**config.mk**
```make
export PLATFORM = asap7
export DESIGN_NAME = bubble_sort_stream
export DESIGN_NICKNAME = d
export VERILOG_FILES = /design/src/rtl/sort_pkg.sv /design/src/rtl/sort_cmp_swap.sv /design/src/rtl/bubble_sort_stream.sv
export SDC_FILE = /design/constraint.sdc
export NUM_CORES = 1
export LEC_CHECK = 0
export BUFFER_PORTS_ARGS = -buffer_cell BUFx2_ASAP7_75t_R
export CAP_MARGIN = 0
export CORE_MARGIN = 1
export CORE_UTILIZATION = 63
export CORNER = BC
export CTS_BUF_LIST = BUFx8_ASAP7_75t_R
export DETAILED_ROUTE_END_ITERATION = 8
export GPL_TIMING_DRIVEN = 0
export HOLD_SLACK_MARGIN = 10.0
export PLACE_DENSITY = 0.85
export SETUP_SLACK_MARGIN = 10.0
export SLEW_MARGIN = 20
export SYNTH_ARGS = -nofsm -noshare
export SYNTH_HDL_FRONTEND = slang
export SYNTH_SLANG_ARGS = --single-unit
```
**constraint.sdc**
```tcl
# times in ps, capacitances in fF
create_clock -name clk -period 390 [get_ports clk]
set_clock_uncertainty 15 [all_clocks]
set_input_delay 19.5 -clock clk [delete_from_list [all_inputs] [get_ports clk]]
set_output_delay 19.5 -clock clk [all_outputs]
set_load 2 [all_outputs]
```
**src/rtl/sort_pkg.sv**
```systemverilog
// -----------------------------------------------------------------------------
// sort_pkg
// Shared types and helpers for the bubble_sort_stream sort engine.
//   sort_state_t  : controller states (IDLE -> SORT -> OUT -> IDLE)
//   SORT_MAX_W    : widest word the compare helper accepts; callers
//                   zero-extend narrower words up to this width
//   out_of_order  : compare rule shared by every compare-swap cell
// -----------------------------------------------------------------------------
package sort_pkg;

    localparam int SORT_MAX_W = 64;

    typedef enum logic [1:0] {
        IDLE = 2'd0,
        SORT = 2'd1,
        OUT  = 2'd2
    } sort_state_t;

    // True when the pair (a, b) must be exchanged. Equal words never swap,
    // which is what keeps the odd-even transposition sort stable.
    function automatic logic out_of_order(
        input logic [SORT_MAX_W-1:0] a,
        input logic [SORT_MAX_W-1:0] b,
        input logic                  descend
    );
        logic res;
        if (descend) begin
            res = (a < b);
        end else begin
            res = (a > b);
        end
        return res;
    endfunction

endpackage

```
**src/rtl/sort_cmp_swap.sv**
```systemverilog
// -----------------------------------------------------------------------------
// sort_cmp_swap
// Combinational compare-exchange cell for one adjacent pair. The index tag of
// each word travels with it so the original position survives the sort.
//   a_i, b_i                    : words at the lower / upper position
//   tag_a_i, tag_b_i            : their original-index tags
//   descend_i                   : 0 = ascending, 1 = descending
//   first_o, second_o           : ordered pair (lower / upper position)
//   tag_first_o, tag_second_o   : tags following their words
// DATA_W must not exceed SORT_MAX_W.
// -----------------------------------------------------------------------------
module sort_cmp_swap
    import sort_pkg::*;
#(
    parameter int DATA_W = 8,
    parameter int IDX_W  = 3
) (
    input  logic [DATA_W-1:0] a_i,
    input  logic [DATA_W-1:0] b_i,
    input  logic [IDX_W-1:0]  tag_a_i,
    input  logic [IDX_W-1:0]  tag_b_i,
    input  logic              descend_i,
    output logic [DATA_W-1:0] first_o,
    output logic [DATA_W-1:0] second_o,
    output logic [IDX_W-1:0]  tag_first_o,
    output logic [IDX_W-1:0]  tag_second_o
);

    logic [SORT_MAX_W-1:0] a_ext_s;
    logic [SORT_MAX_W-1:0] b_ext_s;
    logic                  swap_s;

    assign a_ext_s = SORT_MAX_W'(a_i);
    assign b_ext_s = SORT_MAX_W'(b_i);
    assign swap_s  = out_of_order(a_ext_s, b_ext_s, descend_i);

    // Exchange the pair (and its tags) only when it is out of order.
    always_comb begin
        if (swap_s) begin
            first_o      = b_i;
            second_o     = a_i;
            tag_first_o  = tag_b_i;
            tag_second_o = tag_a_i;
        end else begin
            first_o      = a_i;
            second_o     = b_i;
            tag_first_o  = tag_a_i;
            tag_second_o = tag_b_i;
        end
    end

endmodule

```
**src/rtl/bubble_sort_stream.sv**
```systemverilog
// -----------------------------------------------------------------------------
// bubble_sort_stream
// Captures DATA_N unsigned words in parallel, sorts them in place with DATA_N
// odd-even transposition passes (one per cycle), then streams them out one
// word per valid/ready handshake, each tagged with its original index.
//   clk, rst_n        : clock, asynchronous active-low reset
//   data_in[0:N-1]    : words to sort, sampled with an accepted start_sort
//   start_sort        : single-cycle request, accepted only in IDLE
//   descend           : sort order sampled with start_sort (1 = descending)
//   busy              : high while sorting or streaming
//   out_vld/out_rdy   : output handshake
//   data_out, idx_out : current sorted word and its original position
//   out_last          : marks the final word of the stream
// All outputs come straight from flops; out_rdy only feeds next-state logic.
// -----------------------------------------------------------------------------
module bubble_sort_stream
    import sort_pkg::*;
#(
    parameter int DATA_N = 8,
    parameter int DATA_W = 8,
    parameter int IDX_W  = $clog2(DATA_N)
) (
    input  logic              clk,
    input  logic              rst_n,
    input  logic [DATA_W-1:0] data_in [0:DATA_N-1],
    input  logic              start_sort,
    input  logic              descend,
    output logic              busy,
    output logic              out_vld,
    input  logic              out_rdy,
    output logic [DATA_W-1:0] data_out,
    output logic [IDX_W-1:0]  idx_out,
    output logic              out_last
);

    localparam int               CNT_W    = IDX_W + 1;
    localparam logic [CNT_W-1:0] LAST_POS = CNT_W'(DATA_N - 1);

    sort_state_t       state_q, state_d;

    logic [DATA_W-1:0] arr_q [0:DATA_N-1];
    logic [DATA_W-1:0] arr_d [0:DATA_N-1];
    logic [IDX_W-1:0]  tag_q [0:DATA_N-1];
    logic [IDX_W-1:0]  tag_d [0:DATA_N-1];

    // Results of the even-pairing and odd-pairing passes over arr_q.
    logic [DATA_W-1:0] even_arr_s [0:DATA_N-1];
    logic [IDX_W-1:0]  even_tag_s [0:DATA_N-1];
    logic [DATA_W-1:0] odd_arr_s  [0:DATA_N-1];
    logic [IDX_W-1:0]  odd_tag_s  [0:DATA_N-1];

    logic [CNT_W-1:0]  pass_cnt_q, pass_cnt_d;
    logic [CNT_W-1:0]  ptr_q, ptr_d;
    logic              descend_q, descend_d;
    logic [IDX_W-1:0]  rd_idx_s;

    logic              busy_q, busy_d;
    logic              out_vld_q, out_vld_d;
    logic              out_last_q, out_last_d;
    logic [DATA_W-1:0] data_out_q, data_out_d;
    logic [IDX_W-1:0]  idx_out_q, idx_out_d;

    // ------------------------------------------------------------------
    // Even bank: pairs (0,1),(2,3),...; odd DATA_N leaves the top untouched.
    // ------------------------------------------------------------------
    for (genvar p = 0; p < DATA_N / 2; p++) begin : g_even
        sort_cmp_swap #(.DATA_W(DATA_W), .IDX_W(IDX_W)) u_cmp (
            .a_i          (arr_q[2*p]),
            .b_i          (arr_q[2*p+1]),
            .tag_a_i      (tag_q[2*p]),
            .tag_b_i      (tag_q[2*p+1]),
            .descend_i    (descend_q),
            .first_o      (even_arr_s[2*p]),
            .second_o     (even_arr_s[2*p+1]),
            .tag_first_o  (even_tag_s[2*p]),
            .tag_second_o (even_tag_s[2*p+1])
        );
    end
    if (DATA_N % 2 == 1) begin : g_even_tail
        assign even_arr_s[DATA_N-1] = arr_q[DATA_N-1];
        assign even_tag_s[DATA_N-1] = tag_q[DATA_N-1];
    end

    // ------------------------------------------------------------------
    // Odd bank: pairs (1,2),(3,4),...; element 0 always passes through,
    // and so does the top element when DATA_N is even.
    // ------------------------------------------------------------------
    assign odd_arr_s[0] = arr_q[0];
    assign odd_tag_s[0] = tag_q[0];
    for (genvar p = 0; p < (DATA_N - 1) / 2; p++) begin : g_odd
        sort_cmp_swap #(.DATA_W(DATA_W), .IDX_W(IDX_W)) u_cmp (
            .a_i          (arr_q[2*p+1]),
            .b_i          (arr_q[2*p+2]),
            .tag_a_i      (tag_q[2*p+1]),
            .tag_b_i      (tag_q[2*p+2]),
            .descend_i    (descend_q),
            .first_o      (odd_arr_s[2*p+1]),
            .second_o     (odd_arr_s[2*p+2]),
            .tag_first_o  (odd_tag_s[2*p+1]),
            .tag_second_o (odd_tag_s[2*p+2])
        );
    end
    if (DATA_N % 2 == 0) begin : g_odd_tail
        assign odd_arr_s[DATA_N-1] = arr_q[DATA_N-1];
        assign odd_tag_s[DATA_N-1] = tag_q[DATA_N-1];
    end

    // FSM state register.
    always_ff @(posedge clk or negedge rst_n) begin
        if (!rst_n) begin
            state_q <= IDLE;
        end else begin
            state_q <= state_d;
        end
    end

    // FSM next-state logic.
    always_comb begin
        state_d = state_q;
        case (state_q)
            IDLE: begin
                if (start_sort) begin
                    state_d = SORT;
                end else begin
                    state_d = IDLE;
                end
            end
            SORT: begin
                if (pass_cnt_q == LAST_POS) begin
                    state_d = OUT;
                end else begin
                    state_d = SORT;
                end
            end
            OUT: begin
                // out_vld is high throughout OUT, so out_rdy alone is the handshake.
                if (out_rdy && (ptr_q == LAST_POS)) begin
                    state_d = IDLE;
                end else begin
                    state_d = OUT;
                end
            end
            default: begin
                state_d = IDLE;
            end
        endcase
    end

    // Datapath next-state: capture, one transposition pass, or pointer advance.
    always_comb begin
        arr_d      = arr_q;
        tag_d      = tag_q;
        pass_cnt_d = pass_cnt_q;
        ptr_d      = ptr_q;
        descend_d  = descend_q;
        case (state_q)
            IDLE: begin
                if (start_sort) begin
                    for (int i = 0; i < DATA_N; i++) begin
                        arr_d[i] = data_in[i];
                        tag_d[i] = IDX_W'(i);
                    end
                    descend_d  = descend;
                    pass_cnt_d = {CNT_W{1'b0}};
                    ptr_d      = {CNT_W{1'b0}};
                end else begin
                    descend_d = descend_q;
                end
            end
            SORT: begin
                // Pass parity picks which pairing bank is written back.
                if (pass_cnt_q[0]) begin
                    arr_d = odd_arr_s;
                    tag_d = odd_tag_s;
                end else begin
                    arr_d = even_arr_s;
                    tag_d = even_tag_s;
                end
                pass_cnt_d = pass_cnt_q + {{(CNT_W-1){1'b0}}, 1'b1};
                ptr_d      = {CNT_W{1'b0}};
            end
            OUT: begin
                if (out_rdy) begin
                    ptr_d = ptr_q + {{(CNT_W-1){1'b0}}, 1'b1};
                end else begin
                    ptr_d = ptr_q;
                end
            end
            default: begin
                ptr_d = {CNT_W{1'b0}};
            end
        endcase
    end

    assign rd_idx_s = ptr_d[IDX_W-1:0];

    // FSM output logic: next values of the output flops. Reading arr_d/tag_d
    // lets the first word appear on the same edge that ends the last pass.
    always_comb begin
        busy_d    = (state_d != IDLE);
        out_vld_d = (state_d == OUT);
        if (state_d == OUT) begin
            data_out_d = arr_d[rd_idx_s];
            idx_out_d  = tag_d[rd_idx_s];
            out_last_d = (ptr_d == LAST_POS);
        end else begin
            data_out_d = {DATA_W{1'b0}};
            idx_out_d  = {IDX_W{1'b0}};
            out_last_d = 1'b0;
        end
    end

    // Datapath registers: word array, tags, counters and latched order.
    always_ff @(posedge clk or negedge rst_n) begin
        if (!rst_n) begin
            for (int i = 0; i < DATA_N; i++) begin
                arr_q[i] <= {DATA_W{1'b0}};
                tag_q[i] <= {IDX_W{1'b0}};
            end
            pass_cnt_q <= {CNT_W{1'b0}};
            ptr_q      <= {CNT_W{1'b0}};
            descend_q  <= 1'b0;
        end else begin
            arr_q      <= arr_d;
            tag_q      <= tag_d;
            pass_cnt_q <= pass_cnt_d;
            ptr_q      <= ptr_d;
            descend_q  <= descend_d;
        end
    end

    // Output registers.
    always_ff @(posedge clk or negedge rst_n) begin
        if (!rst_n) begin
            busy_q     <= 1'b0;
            out_vld_q  <= 1'b0;
            out_last_q <= 1'b0;
            data_out_q <= {DATA_W{1'b0}};
            idx_out_q  <= {IDX_W{1'b0}};
        end else begin
            busy_q     <= busy_d;
            out_vld_q  <= out_vld_d;
            out_last_q <= out_last_d;
            data_out_q <= data_out_d;
            idx_out_q  <= idx_out_d;
        end
    end

    assign busy     = busy_q;
    assign out_vld  = out_vld_q;
    assign out_last = out_last_q;
    assign data_out = data_out_q;
    assign idx_out  = idx_out_q;

endmodule

```
# After elaboration in Yosys (flattened, before gate mapping)
# Index checks and enable logic that the tools add are counted.
[word_totals] ff_bits=113 in_bits=69 word_cells=115 out_inout_bits=14
[classes] n_addsub=2 eq_ne=7 bitwise_logic=1 n_reduce_logical=6 muxes=59 order_cmp=15
[ops] operator="$mux W8" count=17
[ops] operator="$mux W64" count=2
[ops] operator="$pmux W64 S2" count=1
[ops] operator="$gt A8 B8 Y1" count=7
[ops] operator="$lt A8 B8 Y1" count=7
[ops] operator="$mux W3" count=17
[ops] operator="$mux W24" count=2
[ops] operator="$pmux W24 S2" count=1
[ops] operator="$bmux W8 S3" count=1
[ops] operator="$pmux W4 S2" count=2
[ops] operator="$eq A4 B3 Y1 const B" count=3
[ops] operator="$mux W4" count=3
[ops] operator="$bmux W3 S3" count=1
[ops] operator="$mux W1" count=9
[ops] operator="$add A4 B1 Y4 const B" count=2
[ops] operator="$pmux W2 S3" count=1
[ops] operator="$eq A2 B2 Y1 const B" count=2
[ops] operator="$ge A4 B4 Y1 const B" count=1
[ops] operator="$mux W2" count=2
[ops] operator="$not A3 Y4" count=1
[ops] operator="$reduce_and A2 Y1" count=2
[ops] operator="$reduce_bool A2 Y1" count=2
[ops] operator="$eq A2 B1 Y1 const B" count=1
[ops] operator="$logic_not A2 Y1" count=1
[ops] operator="2 further kinds" count=2

# Logic depth before layout (Yosys ltp)
# Gate-level depths: netlist of run 1.
[depth] word_depth=9 mapped_depth=13 depth_no_buf=10

# Cells and area by module
# Synthesis of run 1 repeated with hierarchy kept, for this count alone.
[unflattened] hier_cells=1518 hier_area_um2=178.970
[by_module_without_submodules] module="bubble_sort_stream" seq_area_each_um2=42.457 area_each_um2=100.689 n_inst=1 cells_each=713
[by_module_without_submodules] module="sort_cmp_swap" seq_area_each_um2=0.000 area_each_um2=11.183 n_inst=7 cells_each=115

# Worst setup path after synthesis of run 1
# Ideal clock, no wire load.
[synth_path] kind="reg2reg" startpoint="register arr_q[46] (netlist name)" endpoint="register data_out_q[3], in the netlist data_out[3]" required_time_ps=359.8 path_stages_with_launch=13 t_arrival_ps=295.6 synth_period_minus_slack_ps=325.8 n_path_buf=2 path_slack_ps=64.2 cell_sequence="DFFASRHQNx1 > XNOR2x1 > OA211x2 > OA211x2 > AO21x1 > AO21x1 > BUFx6f > AO21x1 > BUFx3 > OA222x2 > AO21x1 > OA211x2 > AOI22x1"
[synth_between] elab_chain_len=9 elab_cells_between_ends=16 cone_classes="order compare (4); mux (12)"
[synth_rtl] item="from (decl)" line_no="bubble_sort_stream.sv:41" text="logic [DATA_W-1:0] arr_q [0:DATA_N-1];"
[synth_rtl] item="from (signal, indexed assignment)" line_no="bubble_sort_stream.sv:217" text="arr_q[i] <= {DATA_W{1'b0}};"
[synth_rtl] item="from (signal assigned)" line_no="bubble_sort_stream.sv:224" text="arr_q <= arr_d;"
[synth_rtl] item="$gt A8 B8 Y1 / $lt A8 B8 Y1 (equally long branches)" line_no="sort_pkg.sv:30, sort_pkg.sv:28"
[synth_rtl] item="$mux W1" line_no="sort_pkg.sv:27" text="if (descend) begin"
[synth_rtl] item="$mux W8" line_no="sort_cmp_swap.sv:39" text="if (swap_s) begin"
[synth_rtl] item="$mux W64 (*)" line_no="bubble_sort_stream.sv:172" text="if (pass_cnt_q[0]) begin"
[synth_rtl] item="$pmux W64 S2 (*)" line_no="bubble_sort_stream.sv:156" text="case (state_q)"
[synth_rtl] item="$bmux W8 S3 (*)" line_no="bubble_sort_stream.sv:203" text="data_out_d = arr_d[rd_idx_s];"
[synth_rtl] item="$mux W8 (implied by the code) (*) (2 in series)" line_no="bubble_sort_stream.sv:203"
[synth_rtl] item="$mux W8 (*)" line_no="bubble_sort_stream.sv:202" text="if (state_d == OUT) begin"
[synth_rtl] item="named net data_out_d[3]" line_no="bubble_sort_stream.sv:60" text="logic [DATA_W-1:0] data_out_q, data_out_d;"
[synth_rtl] item="to (signal assigned)" line_no="bubble_sort_stream.sv:238" text="data_out_q <= {DATA_W{1'b0}};"
[synth_rtl] item="to (signal assigned)" line_no="bubble_sort_stream.sv:244" text="data_out_q <= data_out_d;"
[synth_rtl] item="to (decl)" line_no="bubble_sort_stream.sv:60"
# Mark *: on every way through the listed nets, which the timed path passes. The rest lies on a longest branch. The select of a mux whose other input is x is not followed.
# A chain may end at the register's enable or synchronous reset.

==> results of run 1 <==
-- worst max-delay path: cells and delay by family, from the launching register on --
kind	cells	cell delay, ps
compound gates	5	126
simple gates	1	43
buf+inv	5	132
flops	1	41
-- Yosys cell counts (27+ instances only) --
cell type,number,area [sq um]
OA211x2,84,9.80
AND3x1,76,6.65
BUFx2,81,5.90
NAND2x1,58,5.07
OR3x1,65,5.69
AO21x1,137,12.0
XOR2x2,36,5.77
OAI21x1,33,3.85
AND2x2,34,2.97
OA21x2,44,4.49
AOI22x1,27,3.94
INVx1,133,5.82
DFFASRHQNx1,112,42.5
-- metal layers --
layer  wire length, um  up-vias
M4                 908      234
M3                2510     1779
M5                 223       10
M2                1250     7904
M7                   0        -
M6                  11        0
M1                   -     5038
-- worst max path at each step --
stage	end	slack, ps
2_1_floorplan	data_out[3]	64
3_3_place_gp	idx_out[2]	35
3_5_place_dp	idx_out[2]	31
4_1_cts	idx_out[2]	28
5_1_grt	idx_out[2]	14
6_report	idx_out[2]	14
-- logic make-up (layout without fill, tap and decap cells) --
| group | Yosys count | count (layout) | synth area share [%] |
|---|---|---|---|
| AOI/OAI and AO/OA | 475 | 475 | 38.1 |
| xor gates and xnor gates | 46 | 46 | 4.91 |
| adders and majority gates | 6 | 6 | 0.521 |
| buffers and inverters | 242 | 526 | 9.60 |
| DFF | 112 | 112 | 28.1 |
| other | 1 | 112 | 0.0290 |
| and+or+nand+nor | 308 | 308 | 18.7 |
-- through the flow --
stage | utilization (%) | hold WS [ps]
floorplan | - | -12.4
global placement | 69.5 | 23.4
detailed placement | 69.8 | 10.5
CTS | 76.8 | 10.1
global route | 76.9 | 10.5
finish | 76.9 | 9.95
-- flip-flops by register name, summed over array words and instances (netlist names) --
name	flops
ptr_q	4
busy	1
state_q	1
tag_q	18
pass_cnt_q	4
idx_out	3
out_vld	1
out_last	1
data_out	8
arr_q	64
odd_tag_s	6
descend_q	1
-- layout make-up --
| cell class | instances | share of cell area [%] |
|---|---|---|
| clock buffers | 9 | 0.862 |
| inverters | 135 | 3.25 |
| flip-flops and latches | 112 | 23.2 |
| well taps | 114 | 1.82 |
| multi-input cells | 835 | 51.5 |
| clock inverters | 7 | 1.04 |
| tie cells | 112 | 2.68 |
| repair buffers | 268 | 11.0 |
| plain buffers | 107 | 4.68 |
==> run_results.csv, run 1 <==
group,metric,value,unit
placement,dpl_cell_area,166,sq um
critical_path,critPathLaunch,"out_vld",
clock_network,htree_num_levels,3,
critical_path,rr_startpoint,"out_vld",
sta,setup_violations,0,
yosys,ys_seq_area_share,28.1,%
yosys,synth_ff_type,"DFFASRHQNx1",
yosys,synth_area_per_cell,0.127,sq um
clock_network,cts_setup_buffers,0,
sta,finalSetupTns,0,ps
critical_path,crit_type,"reg2reg",
die,die_x,17.5,um
die,die_h,17.5,um
clock_network,cts_tree,"built",
die,dieArea,306,sq um
grt,grt-ovfl-total,0,
finish,nNetsFinal,1649,
route,wl_per_cell,2.89,um
clock_network,clkTransAtPathRegs,21,ps
clock_network,postCtsResizedCells,0,
critical_path,cp_common_cell,"BUFx2",
run_status,outcome,"completed",
die,placementRows,57,
job,drv_cap,0,
finish,layout_common_cells,"BUFx2 (346), AO21x1 (137), INVx1 (133)",
grt,grt_pass1_wl,7.19,mm
sta,tightest_slew,109,ps
critical_path,regToRegEndpoint,"idx_out[2]",
sta,hold_viol,0,
die,core,238,sq um
grt,track_usage,19.0,%
finish,multiInputGateArea,94.0,sq um
yosys,ys_seq_elements,112,
finish,area_growth,21.0,%
sta,worst_slack,13.6,ps
grt,grt-busiest-layer,"M3",
route,drtIter0Drc,476,
grt,use_m4,6.66,%
critical_path,cp-end-kind,"register",
clock_network,clk_latency,47,ps
route,viasPerCell,8.81,
yosys,syn-cell-area,151,sq um
finish,fill_cells,1204,
yosys,ys_types,46,
clock_network,ctsHoldBuffers,183,
finish,layout.area.seq,42.5,sq um
critical_path,cp_cell_sequence,"BUFx2 -> INVx1 -> BUFx2 -> AO21x1 -> AO21x1 -> NAND2x1 -> INVx1 -> BUFx2 -> OA211x2 -> AOI211x1 -> OA33x2",
finish,layout_commonest_cell,"BUFx2",
clock_network,numCtsBuffers,9,
grt,use_m2,38.8,%
placement,place_inst,1499,
min_path,hold_path.class,"in2async",
finish,antenna_cells,0,
route,ant_nets,0,
sta,slew_violations,0,
critical_path,reg2reg_setup_slack,14,ps
clock_network,cts.sinks,112,
grt,m3_usage,41.1,%
placement,place_ws,30.6,ps
sta,rsz0062_at_grt,"false",
die,ios,83,
sta,min_period_over_period,96.5,%
placement,numPortBuffers,82,
placement,gp_congestion,0.660,
critical_path,reg2regPathDepth,11,
yosys,yosys_warnings,1,
grt,grt_max_degree,47,
critical_path,cp_data_required_time,408,ps
critical_path,slowest_stage,"NAND2x1",
route,wirelength,4.90,mm
sta,fmax,2660,MHz
grt,grt_pass1_vias,13078,
yosys,async_reset_ff_share,100,%
critical_path,cpPeakStageDelay,44,ps
finish,stdcell_area,183,sq um
critical_path,crit_fanout,10,
route,num_vias,14965,
yosys,synthCells,1190,
critical_path,critPathLaunchType,"register",
clock_network,cts_root_buffer,"BUFx8",
critical_path,worst_ep_arrival_time,395,ps
finish,drive_above_1_share,43.2,%
die,initial_core_util,63.5,%
placement,dp_hpwl,3.54,mm
route,drc,0,
finish,stdcell_count,1699,
route,dr.pass1.iters,7,
sta,fin_crit,376,ps
clock_network,cts_buffer_depth,2,
sta,timing.slew.headroom,66.1,%
Power of run 1 is not shown: default switching activity piles up to over one toggle a cycle in this logic, so the estimate is an artifact.
==> run 2: changes to the inputs <==
CORE_UTILIZATION = 62   (was 63)
CTS_BUF_LIST = default   (was BUFx8_ASAP7_75t_R)
PLACE_DENSITY = 0.83   (was 0.85)
==> run 2 against run 1 <==
Compared with the run above:
- critical path depth unchanged
- setup slack got worse by 3.4 ps
- global-route usage increased by 0.11 points
- non-clock buffer count increased by 59
- cell count increased by 3.5%
- hold slack got worse by 0.080 ps
- die area increased by 1.4%
- utilization increased by 0.86 points
- design area increased by 1.8%
- highest routed layer is now M7
==> run_results.csv, run 2 (synthesized netlist as in run 1, its figures left out) <==
group,metric,value,unit
run_status,outcome,"completed",
finish,largest_reg_flops,64,
die,core,239,sq um
grt,track_usage,19.1,%
die,dieArea,310,sq um
critical_path,cpPeakStageDelay,45,ps
die,placementRows,57,
grt,grt-ovfl-total,0,
route,ant_nets,0,
finish,fill_cells,1145,
die,ios,83,
sta,hold_viol,0,
finish,nNetsFinal,1708,
critical_path,critPathLaunch,"out_vld",
critical_path,cp-end-kind,"register",
critical_path,cp_cell_sequence,"BUFx2 -> INVx1 -> BUFx2 -> AO21x1 -> AO21x1 -> NAND2x1 -> INVx1 -> BUFx2 -> OA211x2 -> AOI211x1 -> OA33x2",
sta,rsz0062_at_grt,"false",
sta,fmax,2630,MHz
route,num_vias,15007,
finish,layout_commonest_cell,"BUFx2",
critical_path,rr_startpoint,"out_vld",
clock_network,cts_setup_buffers,0,
clock_network,clk_latency,55,ps
placement,numPortBuffers,82,
sta,min_period_over_period,97.4,%
route,wl_per_cell,2.81,um
critical_path,regToRegEndpoint,"idx_out[2]",
clock_network,htree_num_levels,3,
clock_network,numCtsBuffers,9,
route,drc,0,
grt,grt_max_degree,46,
placement,gp_congestion,0.657,
sta,fin_crit,380,ps
critical_path,slowest_stage,"NAND2x1",
critical_path,critPathLaunchType,"register",
finish,multiInputGateArea,94.0,sq um
finish,largest-register,"arr_q",
sta,holdWs,9.87,ps
sta,setup_violations,0,
sta,finalSetupTns,0,ps
critical_path,cp_common_cell,"BUFx2",
clock_network,cts_buffer_depth,2,
finish,drive_above_1_share,45.2,%
critical_path,crit_fanout,10,
sta,slew_violations,0,
sta,tightest_slew,121,ps
clock_network,cts_tree,"built",
finish,layout_common_cells,"BUFx2 (405), AO21x1 (137), INVx1 (133)",
die,die_h,17.6,um
route,dr.pass1.iters,4,
finish,area_growth,23.2,%
clock_network,cts_root_buffer,"BUFx4",
critical_path,reg2regPathDepth,11,
critical_path,worst_ep_arrival_time,408,ps
min_path,min_path_cells,6,
placement,dp_hpwl,3.52,mm
critical_path,reg2reg_setup_slack,10,ps
clock_network,clkTransAtPathRegs,29,ps
clock_network,cts.sinks,112,
route,drtIter0Drc,496,
job,drv_cap,0,
min_path,worstHoldEndpoint,"arr_q[51]",
die,die_x,17.6,um
critical_path,cp_data_required_time,418,ps
route,viasPerCell,8.54,
min_path,hp-start,"data_in[51]",
critical_path,crit_type,"reg2reg",
grt,grt_pass1_wl,7.27,mm
finish,layout.area.seq,42.5,sq um
route,wirelength,4.94,mm
die,initial_core_util,63.1,%
finish,antenna_cells,0,
min_path,hold_path.class,"in2reg",
grt,grt_pass1_vias,13379,
sta,timing.slew.headroom,62.2,%
## run 2: routing by layer
| metal | GRT usage (%) | up-vias | wire (um) |
|---|---|---|---|
| M1 | - | 5157 | - |
| M2 | 38.7 | 7874 | 1290 |
| M3 | 41.8 | 1736 | 2520 |
| M4 | 6.52 | 226 | 886 |
| M5 | 5.73 | 10 | 226 |
| M6 | 0 | 4 | 4 |
| M7 | 0.352 | - | 9 |
## run 2: area by class of cell
class	count	share of cell area (%)
sequential	112	22.8
tap	114	1.79
buffer	107	4.60
tie	112	2.63
multi-input combinational	835	50.5
clock buffer	9	0.494
inverter	135	3.19
timing repair buffer	327	13.1
clock inverter	7	0.846
## run 2: repair_timing
item | 4_1_cts | 5_1_grt
resized for setup | 0 | 0
hold buffers | 243 | 0
endpoints found under the hold margin | 186 | 0
## run 2: per-stage QoR
step           std cells  utilization [%]  setup slack (ps)  area, sq um
6_report            1758             77.7              10.1          186
5_1_grt             1758             77.7              13.8          186
4_1_cts             1758             77.7              26.2          186
3_5_place_dp        1499             69.3              28.9          166
3_3_place_gp        1497             69.0              34.1          165
2_1_floorplan       1301                -              64.2          156
## run 2: how the worst max path moves through the flow
| stage | cells past startpoint | to | slack (ps) |
|---|---|---|---|
| floorplan | 12 | data_out[3] | 64 |
| global placement | 11 | idx_out[2] | 34 |
| detailed placement | 11 | idx_out[2] | 29 |
| CTS | 11 | idx_out[2] | 26 |
| global route | 11 | idx_out[2] | 14 |
| finish | 11 | idx_out[2] | 10 |
## run 2: critical path: cells and delay by family (launching register included)
| family | cells | cell delay, ps |
|---|---|---|
| flops | 1 | 43 |
| buf+inv | 5 | 133 |
| simple gates | 1 | 45 |
| compound gates | 5 | 126 |
Power of run 2 is left out for the same reason.
==> run 3: changes to the inputs <==
CORE_ASPECT_RATIO = 1.75   (was default)
==> run 3 against run 2 <==
Compared with the run above:
- hold slack better by 2.8 ps
- sequential share of layout area down 0.078 points
- design area rose by 0.35%
- largest cell class unchanged
- routed wire length is 6.6% higher
- critical path depth is the same
- utilization is 0.091 points lower
- cell count is 2.4% higher
- non-clock buffer count is 4 higher
- via count grew 1.5%
- die area is 0.79% higher
- setup slack gained 7.3 ps
- maximum frequency is 2.0% higher
==> run_results.csv, run 3 (synthesized netlist as in run 1, its figures left out) <==
group,metric,value,unit
run_status,outcome,"completed",
placement,numPortBuffers,82,
finish,antenna_cells,0,
route,dr_wl_m3,2.76,mm
placement,dp_hpwl,3.78,mm
die,die_h,22.6,um
die,dieArea,312,sq um
route,drc,0,
sta,rsz0062_at_grt,"false",
finish,drive_above_1_share,45.4,%
finish,fill_cells,1185,
sta,slew_violations,0,
sta,timing.slew.headroom,54.3,%
clock_network,clk_latency,56,ps
route,wl_m4,734,um
die,ios,83,
clock_network,cts_setup_buffers,0,
die,placementRows,76,
clock_network,clkTransAtPathRegs,25,ps
placement,place_inst,1537,
grt,grt_pass1_wl,7.64,mm
clock_network,numCtsBuffers,9,
critical_path,reg2reg_setup_slack,17,ps
die,initial_core_util,62.8,%
clock_network,cts.sinks,112,
critical_path,critPathLaunchType,"register",
critical_path,cp_data_required_time,417,ps
sta,fin_crit,373,ps
route,ant_nets,0,
critical_path,worst_ep_arrival_time,400,ps
job,drv_cap,0,
route,viasPerCell,8.46,
die,core,240,sq um
clock_network,cts_tree,"built",
route,wirelength,5.27,mm
placement,gp_congestion,0.653,
sta,tightest_slew,146,ps
sta,setup_violations,0,
clock_network,htree_num_levels,3,
route,drtIter0Drc,425,
min_path,hold_path.class,"in2reg",
sta,hold_viol,0,
finish,layout_commonest_cell,"BUFx2",
finish,area_growth,23.6,%
sta,min_period_over_period,95.5,%
die,die_x,13.8,um
clock_network,cts_buffer_depth,2,
grt,grt_pass1_vias,13724,
route,m2Wirelength,1.22,mm
finish,largest-register,"arr_q",
sta,fmax,2680,MHz
critical_path,crit_type,"reg2reg",
grt,track_usage,20.1,%
sta,finalSetupTns,0,ps
route,dr.pass1.iters,6,
finish,largest_reg_flops,64,
finish,layout_common_cells,"BUFx2 (410), AO21x1 (137), INVx1 (133)",
critical_path,crit_fanout,10,
route,num_vias,15233,
route,wl_per_cell,2.93,um
route,top_layer,"M7",
finish,stdcell_count,1800,
clock_network,cts_root_buffer,"BUFx4",
grt,grt-ovfl-total,0,
critical_path,cp-end-kind,"register",
finish,nNetsFinal,1712,
grt,grt_max_degree,40,
==> run 3: changes by cell type in the layout (fill, tap and decap cells not counted), sizes merged <==
cell,previous run,this run
BUF,443,450
CKINVDC,4,0
INV,138,139
==> run 3: per-stage QoR <==
stage | utilization [%] | setup WS [ps] | hold WS (ps) | instance area [sq um]
after floorplan | - | 64.2 | -12.4 | 156
after detailed placement | 69.4 | 24.3 | 14.1 | 167
final | 77.6 | 17.5 | 12.6 | 187
after global routing | 77.6 | 16.2 | 11.1 | 187
after CTS | 77.6 | 22.9 | 10.1 | 187
after global placement | 69.1 | 29.2 | 22.0 | 166
==> run 3: worst max-delay path, stage by stage, from the launching register on <==
cell         delay (ps)
DFFASRHQNx1          57
INVx1                31
AO221x1              34
NOR2x1               15
AO221x1              36
OR3x2                37
BUFx2                30
AND3x1               19
AO211x2              16
OA211x2              28
AO21x1               21
AOI22x1              14
==> run 3: cell type report <==
type	instances	area, sq um	area share [%]
clock inverters	4	0.335	0.180
inverters	135	5.93	3.18
repair buffers	331	24.6	13.2
multi-input cells	835	94.1	50.4
well taps	152	4.43	2.37
plain buffers	107	8.56	4.58
tie cells	112	4.90	2.62
clock buffers	12	1.34	0.719
flip-flops and latches	112	42.5	22.7
==> run 3: worst paths after layout <==
kind / startpoint / depth (start not counted) / to
min in group asynchronous: rst_n / 6 / arr_q[39]
min: data_in[11] / 7 / arr_q[11]
max reg2reg: arr_q[13] / 11 / data_out[3]
max in group asynchronous: rst_n / 8 / idx_out[1]
max: arr_q[13] / 11 / data_out[3]
min reg2reg: pass_cnt_q[3] / 1 / pass_cnt_q[3]
==> run 3: repair_timing <==
| action | in CTS | in global routing |
|---|---|---|
| endpoints found under the setup margin | 0 | 1 |
| hold buffers | 246 | 1 |
| endpoints found under the hold margin | 148 | 1 |
| gates resized for setup | 0 | 1 |
==> run 3: routing by layer <==
layer  global-route usage (%)  vias up
M1                          -     5164
M2                       34.9     7928
M3                       45.4     1766
M4                       4.40      371
M5                       13.6        2
M6                          0        2
M7                          0        -
Power of run 3 is left out for the same reason.
